<file path="src/rtl/arb_pkg.sv">
// Shared types for the data-memory arbiter.
package arb_pkg;

  typedef enum logic [1:0] {
    S_CPU     = 2'd0,
    S_EXT     = 2'd1,
    S_HANDOFF = 2'd2
  } arbState_t;

endpackage

</file>
<file path="src/rtl/dmem_arbiter_if.sv">
// Bus bundle between core, external requester and data memory.
// slave: the arbiter's view; master: the surrounding system's view.
interface dmem_arbiter_if #(
  parameter int unsigned ADDR_W = 32,
  parameter int unsigned DATA_W = 32
);
  logic              cpu_req;
  logic              cpu_we;
  logic [ADDR_W-1:0] cpu_addr;
  logic [DATA_W-1:0] cpu_wdata;
  logic [DATA_W-1:0] cpu_rdata;
  logic              cpu_stall;
  logic              ext_valid;
  logic              ext_we;
  logic [ADDR_W-1:0] ext_addr;
  logic [DATA_W-1:0] ext_wdata;
  logic              ext_last;
  logic              ext_ready;
  logic [DATA_W-1:0] ext_rdata;
  logic              mem_we;
  logic [ADDR_W-1:0] mem_addr;
  logic [DATA_W-1:0] mem_wdata;
  logic [DATA_W-1:0] mem_rdata;
  logic              ext_owns;

  modport slave (
    input  cpu_req, cpu_we, cpu_addr, cpu_wdata,
    output cpu_rdata, cpu_stall,
    input  ext_valid, ext_we, ext_addr, ext_wdata, ext_last,
    output ext_ready, ext_rdata,
    output mem_we, mem_addr, mem_wdata,
    input  mem_rdata,
    output ext_owns
  );

  modport master (
    output cpu_req, cpu_we, cpu_addr, cpu_wdata,
    input  cpu_rdata, cpu_stall,
    output ext_valid, ext_we, ext_addr, ext_wdata, ext_last,
    input  ext_ready, ext_rdata,
    input  mem_we, mem_addr, mem_wdata,
    output mem_rdata,
    input  ext_owns
  );

endinterface

</file>
<file path="src/rtl/dmem_arbiter.sv">
// Arbitrates the single-port data memory between the core load/store path
// and an external burst requester, bounding core starvation during bursts.
module dmem_arbiter
  import arb_pkg::*;
#(
  parameter int unsigned ADDR_W   = 32,
  parameter int unsigned DATA_W   = 32,
  parameter int unsigned MAX_HOLD = 8,
  parameter int unsigned CNT_W    = 4
) (
  input logic           clk,
  input logic           areset,
  dmem_arbiter_if.slave bus
);

  localparam logic [CNT_W-1:0] HOLD_LIMIT = CNT_W'(MAX_HOLD - 1);

  arbState_t         state;
  arbState_t         nextState;
  logic [CNT_W-1:0]  holdCnt;
  logic [CNT_W-1:0]  nextHold;
  logic              cpuGrant;
  logic              extGrant;
  logic              memWe;
  logic [ADDR_W-1:0] memAddr;
  logic [DATA_W-1:0] memWdata;

  // State and hold counter register
  always_ff @(posedge clk) begin
    if (areset) begin
      state   <= S_CPU;
      holdCnt <= '0;
    end else begin
      state   <= nextState;
      holdCnt <= nextHold;
    end
  end

  // Grant decision, next state and hold counter update
  always_comb begin
    nextState = state;
    nextHold  = holdCnt;
    cpuGrant  = 1'b0;
    extGrant  = 1'b0;
    case (state)
      S_CPU: begin
        if (bus.cpu_req) begin
          cpuGrant = 1'b1;
        end else if (bus.ext_valid) begin
          extGrant = 1'b1;
          nextHold = '0;
          if (!bus.ext_last) nextState = S_EXT;
        end
      end
      S_EXT: begin
        if (bus.ext_valid) extGrant = 1'b1;
        else               cpuGrant = bus.cpu_req;
        // Burst end beats the handoff; otherwise count stalled cycles.
        if (bus.ext_valid && bus.ext_last) begin
          nextState = S_CPU;
          nextHold  = '0;
        end else if (bus.cpu_req && !cpuGrant) begin
          if (holdCnt == HOLD_LIMIT) begin
            nextState = S_HANDOFF;
            nextHold  = '0;
          end else begin
            nextHold = holdCnt + CNT_W'(1);
          end
        end else begin
          nextHold = '0;
        end
      end
      S_HANDOFF: begin
        cpuGrant  = bus.cpu_req;
        nextState = S_EXT;
        nextHold  = '0;
      end
      default: begin
        nextState = S_CPU;
        nextHold  = '0;
      end
    endcase
  end

  // Memory port mux driven by the granted requester
  always_comb begin
    memWe    = 1'b0;
    memAddr  = '0;
    memWdata = '0;
    if (cpuGrant) begin
      memWe    = bus.cpu_we;
      memAddr  = bus.cpu_addr;
      memWdata = bus.cpu_wdata;
    end else if (extGrant) begin
      memWe    = bus.ext_we;
      memAddr  = bus.ext_addr;
      memWdata = bus.ext_wdata;
    end
  end

  assign bus.mem_we    = memWe & ~areset;
  assign bus.mem_addr  = memAddr;
  assign bus.mem_wdata = memWdata;
  assign bus.ext_ready = extGrant & ~areset;
  assign bus.cpu_stall = bus.cpu_req & ~cpuGrant & ~areset;
  assign bus.cpu_rdata = bus.mem_rdata;
  assign bus.ext_rdata = bus.mem_rdata;
  assign bus.ext_owns  = (state != S_CPU);

endmodule

</file>
<file path="src/flat_wrapper.sv">
// flat-port wrapper written by rule: the top's interface ports become plain ports
module dmem_arbiter_flat import arb_pkg::*;
#(
  parameter int unsigned ADDR_W   = 32,
  parameter int unsigned DATA_W   = 32,
  parameter int unsigned MAX_HOLD = 8,
  parameter int unsigned CNT_W    = 4
)
  (clk, areset, bus_cpu_req, bus_cpu_we, bus_cpu_addr, bus_cpu_wdata, bus_cpu_rdata, bus_cpu_stall, bus_ext_valid, bus_ext_we, bus_ext_addr, bus_ext_wdata, bus_ext_last, bus_ext_ready, bus_ext_rdata, bus_mem_we, bus_mem_addr, bus_mem_wdata, bus_mem_rdata, bus_ext_owns);
  dmem_arbiter_if #(.ADDR_W(ADDR_W), .DATA_W(DATA_W)) bus_i ();
  input logic clk;
  input logic areset;
  input wire logic [$bits(bus_i.cpu_req)-1:0] bus_cpu_req;
  input wire logic [$bits(bus_i.cpu_we)-1:0] bus_cpu_we;
  input wire logic [$bits(bus_i.cpu_addr)-1:0] bus_cpu_addr;
  input wire logic [$bits(bus_i.cpu_wdata)-1:0] bus_cpu_wdata;
  output wire logic [$bits(bus_i.cpu_rdata)-1:0] bus_cpu_rdata;
  output wire logic [$bits(bus_i.cpu_stall)-1:0] bus_cpu_stall;
  input wire logic [$bits(bus_i.ext_valid)-1:0] bus_ext_valid;
  input wire logic [$bits(bus_i.ext_we)-1:0] bus_ext_we;
  input wire logic [$bits(bus_i.ext_addr)-1:0] bus_ext_addr;
  input wire logic [$bits(bus_i.ext_wdata)-1:0] bus_ext_wdata;
  input wire logic [$bits(bus_i.ext_last)-1:0] bus_ext_last;
  output wire logic [$bits(bus_i.ext_ready)-1:0] bus_ext_ready;
  output wire logic [$bits(bus_i.ext_rdata)-1:0] bus_ext_rdata;
  output wire logic [$bits(bus_i.mem_we)-1:0] bus_mem_we;
  output wire logic [$bits(bus_i.mem_addr)-1:0] bus_mem_addr;
  output wire logic [$bits(bus_i.mem_wdata)-1:0] bus_mem_wdata;
  input wire logic [$bits(bus_i.mem_rdata)-1:0] bus_mem_rdata;
  output wire logic [$bits(bus_i.ext_owns)-1:0] bus_ext_owns;
  assign bus_i.cpu_req = bus_cpu_req;
  assign bus_i.cpu_we = bus_cpu_we;
  assign bus_i.cpu_addr = bus_cpu_addr;
  assign bus_i.cpu_wdata = bus_cpu_wdata;
  assign bus_cpu_rdata = bus_i.cpu_rdata;
  assign bus_cpu_stall = bus_i.cpu_stall;
  assign bus_i.ext_valid = bus_ext_valid;
  assign bus_i.ext_we = bus_ext_we;
  assign bus_i.ext_addr = bus_ext_addr;
  assign bus_i.ext_wdata = bus_ext_wdata;
  assign bus_i.ext_last = bus_ext_last;
  assign bus_ext_ready = bus_i.ext_ready;
  assign bus_ext_rdata = bus_i.ext_rdata;
  assign bus_mem_we = bus_i.mem_we;
  assign bus_mem_addr = bus_i.mem_addr;
  assign bus_mem_wdata = bus_i.mem_wdata;
  assign bus_i.mem_rdata = bus_mem_rdata;
  assign bus_ext_owns = bus_i.ext_owns;
  dmem_arbiter #(.ADDR_W(ADDR_W), .DATA_W(DATA_W), .MAX_HOLD(MAX_HOLD), .CNT_W(CNT_W)) u_core (.clk(clk), .areset(areset), .bus(bus_i));
endmodule
</file>
<file path="config.mk">
export PLATFORM = ihp-sg13g2
export DESIGN_NAME = dmem_arbiter_flat
export DESIGN_NICKNAME = d
export VERILOG_FILES = /design/src/rtl/arb_pkg.sv /design/src/rtl/dmem_arbiter_if.sv /design/src/rtl/dmem_arbiter.sv /design/src/flat_wrapper.sv
export SDC_FILE = /design/constraint.sdc
export NUM_CORES = 1
export LEC_CHECK = 0
export BUFFER_PORTS_ARGS = -buffer_cell sg13g2_buf_2
export CAP_MARGIN = 40
export CORE_MARGIN = 22
export CORE_UTILIZATION = 34
export DETAILED_ROUTE_END_ITERATION = 10
export PLACE_DENSITY = 0.95
export SLEW_MARGIN = 20
export SYNTH_ARGS = -nofsm -noshare
export SYNTH_HDL_FRONTEND = slang
export SYNTH_SLANG_ARGS = --single-unit
</file>
<file path="constraint.sdc">
create_clock -name clk -period 2.7 [get_ports clk]
set_clock_uncertainty 0.15 [all_clocks]
set_input_delay 0.27 -clock clk [delete_from_list [all_inputs] [get_ports clk]]
set_output_delay 0.27 -clock clk [all_outputs]
set_load 0.01 [all_outputs]
</file>
# Yosys cells after proc, flatten, opt, wreduce, memory -nomap -nowiden
# Index checks and enable logic that the tools add are counted.
dict set report op_classes {
  n_addsub 1
  n_eq_ne 8
  n_mux 26
  bitwise_logic 6
  n_reduce_logical 7
}
# op n
set ops {}
lappend ops {{$mux W32} 4}
lappend ops {{$mux W4} 5}
lappend ops {{$mux W2} 6}
lappend ops {{$pmux W4 S2} 1}
lappend ops {{$mux W1} 7}
lappend ops {{$ne A2 B2 Y1 const B} 3}
lappend ops {{$ne A3 B1 Y1 const B} 2}
lappend ops {{$pmux W2 S3} 1}
lappend ops {{$reduce_and A5 Y1} 1}
lappend ops {{$add A4 B1 Y4 const B} 1}
lappend ops {{$and A1 B1 Y1} 4}
lappend ops {{$eq A4 B3 Y1 const B} 1}
lappend ops {{$pmux W1 S3} 1}
lappend ops {{$eq A2 B1 Y1 const B} 1}
lappend ops {{$eq A2 B2 Y1 const B} 1}
lappend ops {{$logic_and A1 B1 Y1} 2}
lappend ops {{$logic_not A2 Y1} 1}
lappend ops {{$not A1 Y1} 2}
lappend ops {{$pmux W1 S2} 1}
lappend ops {{$reduce_and A2 Y1} 1}
lappend ops {{$reduce_bool A2 Y1} 1}
lappend ops {{$logic_not A1 Y1} 1}
dict set report word_totals {
  reg_bits 6
  inputBits 167
  out_inout_bits 132
}

# Depth between registers and ports, before layout
dict set report depth {
  depth_word 7
  mapped_depth 5
}

# Worst setup path after synthesis
# OpenSTA, ideal clock, no wires.
dict set report synth_timing {
  path_kind {in2out}
  start {in bus_ext_valid}
  end {out bus_mem_addr[23]}
  arrival_ps 802
  slack_ps 1478
  cell_stages 5
  path_buffers 2
  cell_sequence {o21ai_1 -> buf_2 -> buf_2 -> nand3_1 -> o21ai_1}
}
dict set report synth_via {
  elab_chain_len 5
  word_cells_on_any_way 8
  classes_between {mux: 8}
}
# item line_no
set synth_rtl {}
lappend synth_rtl {{start: declaration} flat_wrapper.sv:19} ;# input wire logic [$bits(bus_i.ext_valid)-1:0] bus_ext_valid;
lappend synth_rtl {{$mux W1} {dmem_arbiter.sv:49, dmem_arbiter.sv:56}}
lappend synth_rtl {{$mux W1} dmem_arbiter.sv:47} ;# if (bus.cpu_req) begin
lappend synth_rtl {{$pmux W1 S2} dmem_arbiter.sv:45} ;# case (state)
lappend synth_rtl {{$mux W32} dmem_arbiter.sv:94} ;# end else if (extGrant) begin
lappend synth_rtl {{$mux W32 (*)} dmem_arbiter.sv:90} ;# if (cpuGrant) begin
lappend synth_rtl {{end: declaration} flat_wrapper.sv:27} ;# output wire logic [$bits(bus_i.mem_addr)-1:0] bus_mem_addr;
# Every way passes the cells marked *; elsewhere a longest branch is shown, timed or not. The select of a mux whose other input is x is not followed.

# Worst setup path in the final report
dict set report layout_timing {
  start {reg u_core.state[1]}
  end {out bus_mem_wdata[11]}
}
dict set report layout_via {
  elab_chain_len 4
  word_cells_on_any_way 7
  classes_between {eq/ne: 2; mux: 4; reduce/logical: 1}
}
# item line_no
set layout_rtl {}
lappend layout_rtl {{start: declaration} dmem_arbiter.sv:18} ;# arbState_t state;
lappend layout_rtl {{start signal: assignment} dmem_arbiter.sv:34} ;# state <= nextState;
lappend layout_rtl {{$eq A2 B1 Y1 / $logic_not A2 Y1 (equally long branches)} dmem_arbiter.sv:45}
lappend layout_rtl {{$pmux W1 S2} dmem_arbiter.sv:45}
lappend layout_rtl {{$mux W32} dmem_arbiter.sv:94}
lappend layout_rtl {{$mux W32 (*)} dmem_arbiter.sv:90}
lappend layout_rtl {{end: declaration} flat_wrapper.sv:28} ;# output wire logic [$bits(bus_i.mem_wdata)-1:0] bus_mem_wdata;
# Every way passes the cells marked *; elsewhere a longest branch is shown, timed or not.

==> flow_summary.yaml <==
job:
  cap_violations: 0
clock_tree:
  cts_buffer_depth: 2
  cts_tree: "done"
  cts_root_buf: "buf_4"
  cts-hold-fix-buffers: 0
  insertion_delay_ns: 0.16
  clkSlewWorstSetupHoldPaths_ns: 0.03
  htree_levels: 1
  cts_inserted_buffers: 3
  cts_sinks: 6
  cts_resized: 0
  cts_setup_buffers: 0
floorplanning:
  die_h_um: 135
  rows: 23
  tap_cells: 0
  die_w_um: 135
  io_pins: 299
  start_util_pct: 35.9
  core_area_sq_um: 7890
  dieArea_sq_um: 18300
sta:
  maxSlewViolCount: 0
  rsz0062_at_grt: "false"
  final.setup.tns_ns: 0
  max_slew_margin_pct: 84.4
  fmax_ghz: 0.549
  min_period_ns: 1.82
  finalSetupViolations: 0
  drv_fanout: 0
  tightest_slew_ns: 0.392
  fin_crit_sh_pct: 67.5
  hold_viol_final: 0
drt:
  viasPerCell: 5.30
  drt_iter0_markers: 147
  vias: 2549
  remaining_drc_errors: 0
  avgRoutedWirePerCell_um: 26.9
  antenna_left: 0
  wl_um: 12900
  first_pass_iters: 4
hold_path:
  hp-start: "u_core.holdCnt[3]"
  hold_class: "flop to flop"
  min_to: "u_core.holdCnt[3]"
  hold_path_depth: 1
yosys:
  yosys.area.top_type: "o21ai_1"
  yosysMostFrequentCell: "buf_1"
  synthTopCellsByCount: "buf_1 (75), o21ai_1 (71), inv_1 (68)"
  synth_warnings: 1
  syn_area_sq_um: 2830
  ys_top_cells_by_area: "o21ai_1 (23%), nand3_1 (21%), buf_1 (19%)"
  synth_cells: 324
  syn-mean-instance-area_sq_um: 8.74
  ys_seq_area_share_pct: 10.4
  ys_seq_elements: 6
  synth.distinct_cells: 20
  netlist.area_leader.share_pct: 22.8
  ys.flop_type: "dfrbpq_1"
power_and_ir_drop:
  max-vdd-ir-drop_mv: 0.466
  power_density_nw_per_um2: 98.9
  power_mw: 0.432
  power_leakage_nw: 254
setup_path:
  crit_arrival_ns: 1.40
  crit_type: "flop to output pin"
  critPathMaxFanout: 8
  start_kind: "flop"
  worstPathRequired_ns: 2.28
  crit_path_end_kind: "output pin"
  r2r_slack_ns: 1.63
  r2r-end: "u_core.holdCnt[2]"
  r2r_start: "u_core.state[0]"
  r2r_cells: 4
placement:
  place.detailed.hpwl_um: 11700
  gp_congestion: 0.626
  placed_area_sq_um: 4320
  io_buffer_count: 202
  dp.cells: 478
final_layout:
  area_delta_synth_final_pct: 54.2
  drive_gt1_share_pct: 43.2
  ff_latch_area_sq_um: 294
  fillers: 465
  fin_area_sq_um: 4370
  antenna_cells: 0
  multi_input_area_sq_um: 1520
  instances_no_fill: 481
  final_nets: 650
global_routing:
  antenna_found_initial: 0
  grt_pass1_vias: 2393
  grt_pass1_wl_um: 17800
  grt_max_degree: 9
  grt_use_total_pct: 8.99
  overflow: 0
status:
  status: "finished clean"
==> critical path: stages (launching register included) <==
cell and delay, ns:
dfrbpq_1 0.21, o21ai_1 0.25, buf_2 0.19, buf_1 0.12
buf_1 0.16, nand3_1 0.14, o21ai_1 0.07, buf_2 0.11
==> state kept, by name, indices dropped and copies added (netlist names) <==
| name | cells |
|---|---|
| u_core.state | 2 |
| u_core.holdCnt | 4 |
==> cells by family after synthesis <==
| logic type | Yosys count | share of synthesized area (%) |
|---|---|---|
| and+or+nand+nor | 91 | 30.2 |
| buffers and inverters | 153 | 35.5 |
| AOI/OAI and AO/OA | 73 | 23.7 |
| other | 1 | 0.256 |
| DFF | 6 | 10.4 |
==> routing by layer <==
metal / GRT usage (%) / vias to the layer above / part of all wire [%] / wire length, um
Metal5: 0 / - / 0 / 0
Metal4: 0.158 / 0 / 3.3 / 427
Metal3: 14.6 / 97 / 48 / 6200
Metal2: 22.1 / 1161 / 49 / 6310
Metal1: - / 1291 / - / -
==> report_power, final <==
part	switching (mW)	internal [mW]	total (mW)
clock network	0.0217	0.0405	0.0623
logic	0.123	0.124	0.247
registers	0.000966	0.121	0.122
==> layout by cell type, fill, tap and decap left out <==
| cell | count |
|---|---|
| a221oi_1 | 1 |
| a22oi_1 | 1 |
| and2_1 | 2 |
| and3_1 | 3 |
| and4_1 | 3 |
| buf_1 | 29 |
| buf_2 | 203 |
| buf_4 | 4 |
| buf_8 | 1 |
| dfrbpq_1 | 6 |
| inv_1 | 68 |
| nand2_1 | 1 |
| nand2b_1 | 2 |
| nand3_1 | 64 |
| nand3b_1 | 2 |
| nand4_1 | 2 |
| nor2_1 | 4 |
| nor2b_1 | 3 |
| nor3_1 | 2 |
| o21ai_1 | 71 |
| or2_1 | 3 |
| tiehi | 6 |
==> metrics by stage <==
step                utilization, %  hold slack [ns]  worst slack [ns]
CTS                           55.3            0.130             0.835
finish                        55.3            0.128             0.877
detailed placement            54.8            0.119             0.842
global route                  55.3            0.132             0.720
floorplan                        -            0.109              1.48
global placement              54.8            0.119             0.874
==> cell type report <==
type                    instances  area share [%]
tie cells                       6           0.998
clock buffers                   3           0.998
repair buffers                234            47.9
multi-input cells             164            34.9
flip-flops and latches          6            6.73
inverters                      68            8.48
==> how the worst max path moves through the flow <==
stage / from / to / slack [ns] / cells past startpoint
final: u_core.state[1] / bus_mem_wdata[11] / 0.88 / 7
after CTS: u_core.state[1] / bus_mem_wdata[11] / 0.83 / 7
after detailed placement: bus_cpu_req / bus_mem_wdata[8] / 0.84 / 7
after floorplan: bus_ext_valid / bus_mem_addr[23] / 1.48 / 5
after global routing: u_core.state[1] / bus_mem_wdata[4] / 0.72 / 7
after global placement: bus_ext_valid / bus_mem_wdata[11] / 0.87 / 8
(Power assumes the default switching activity.)
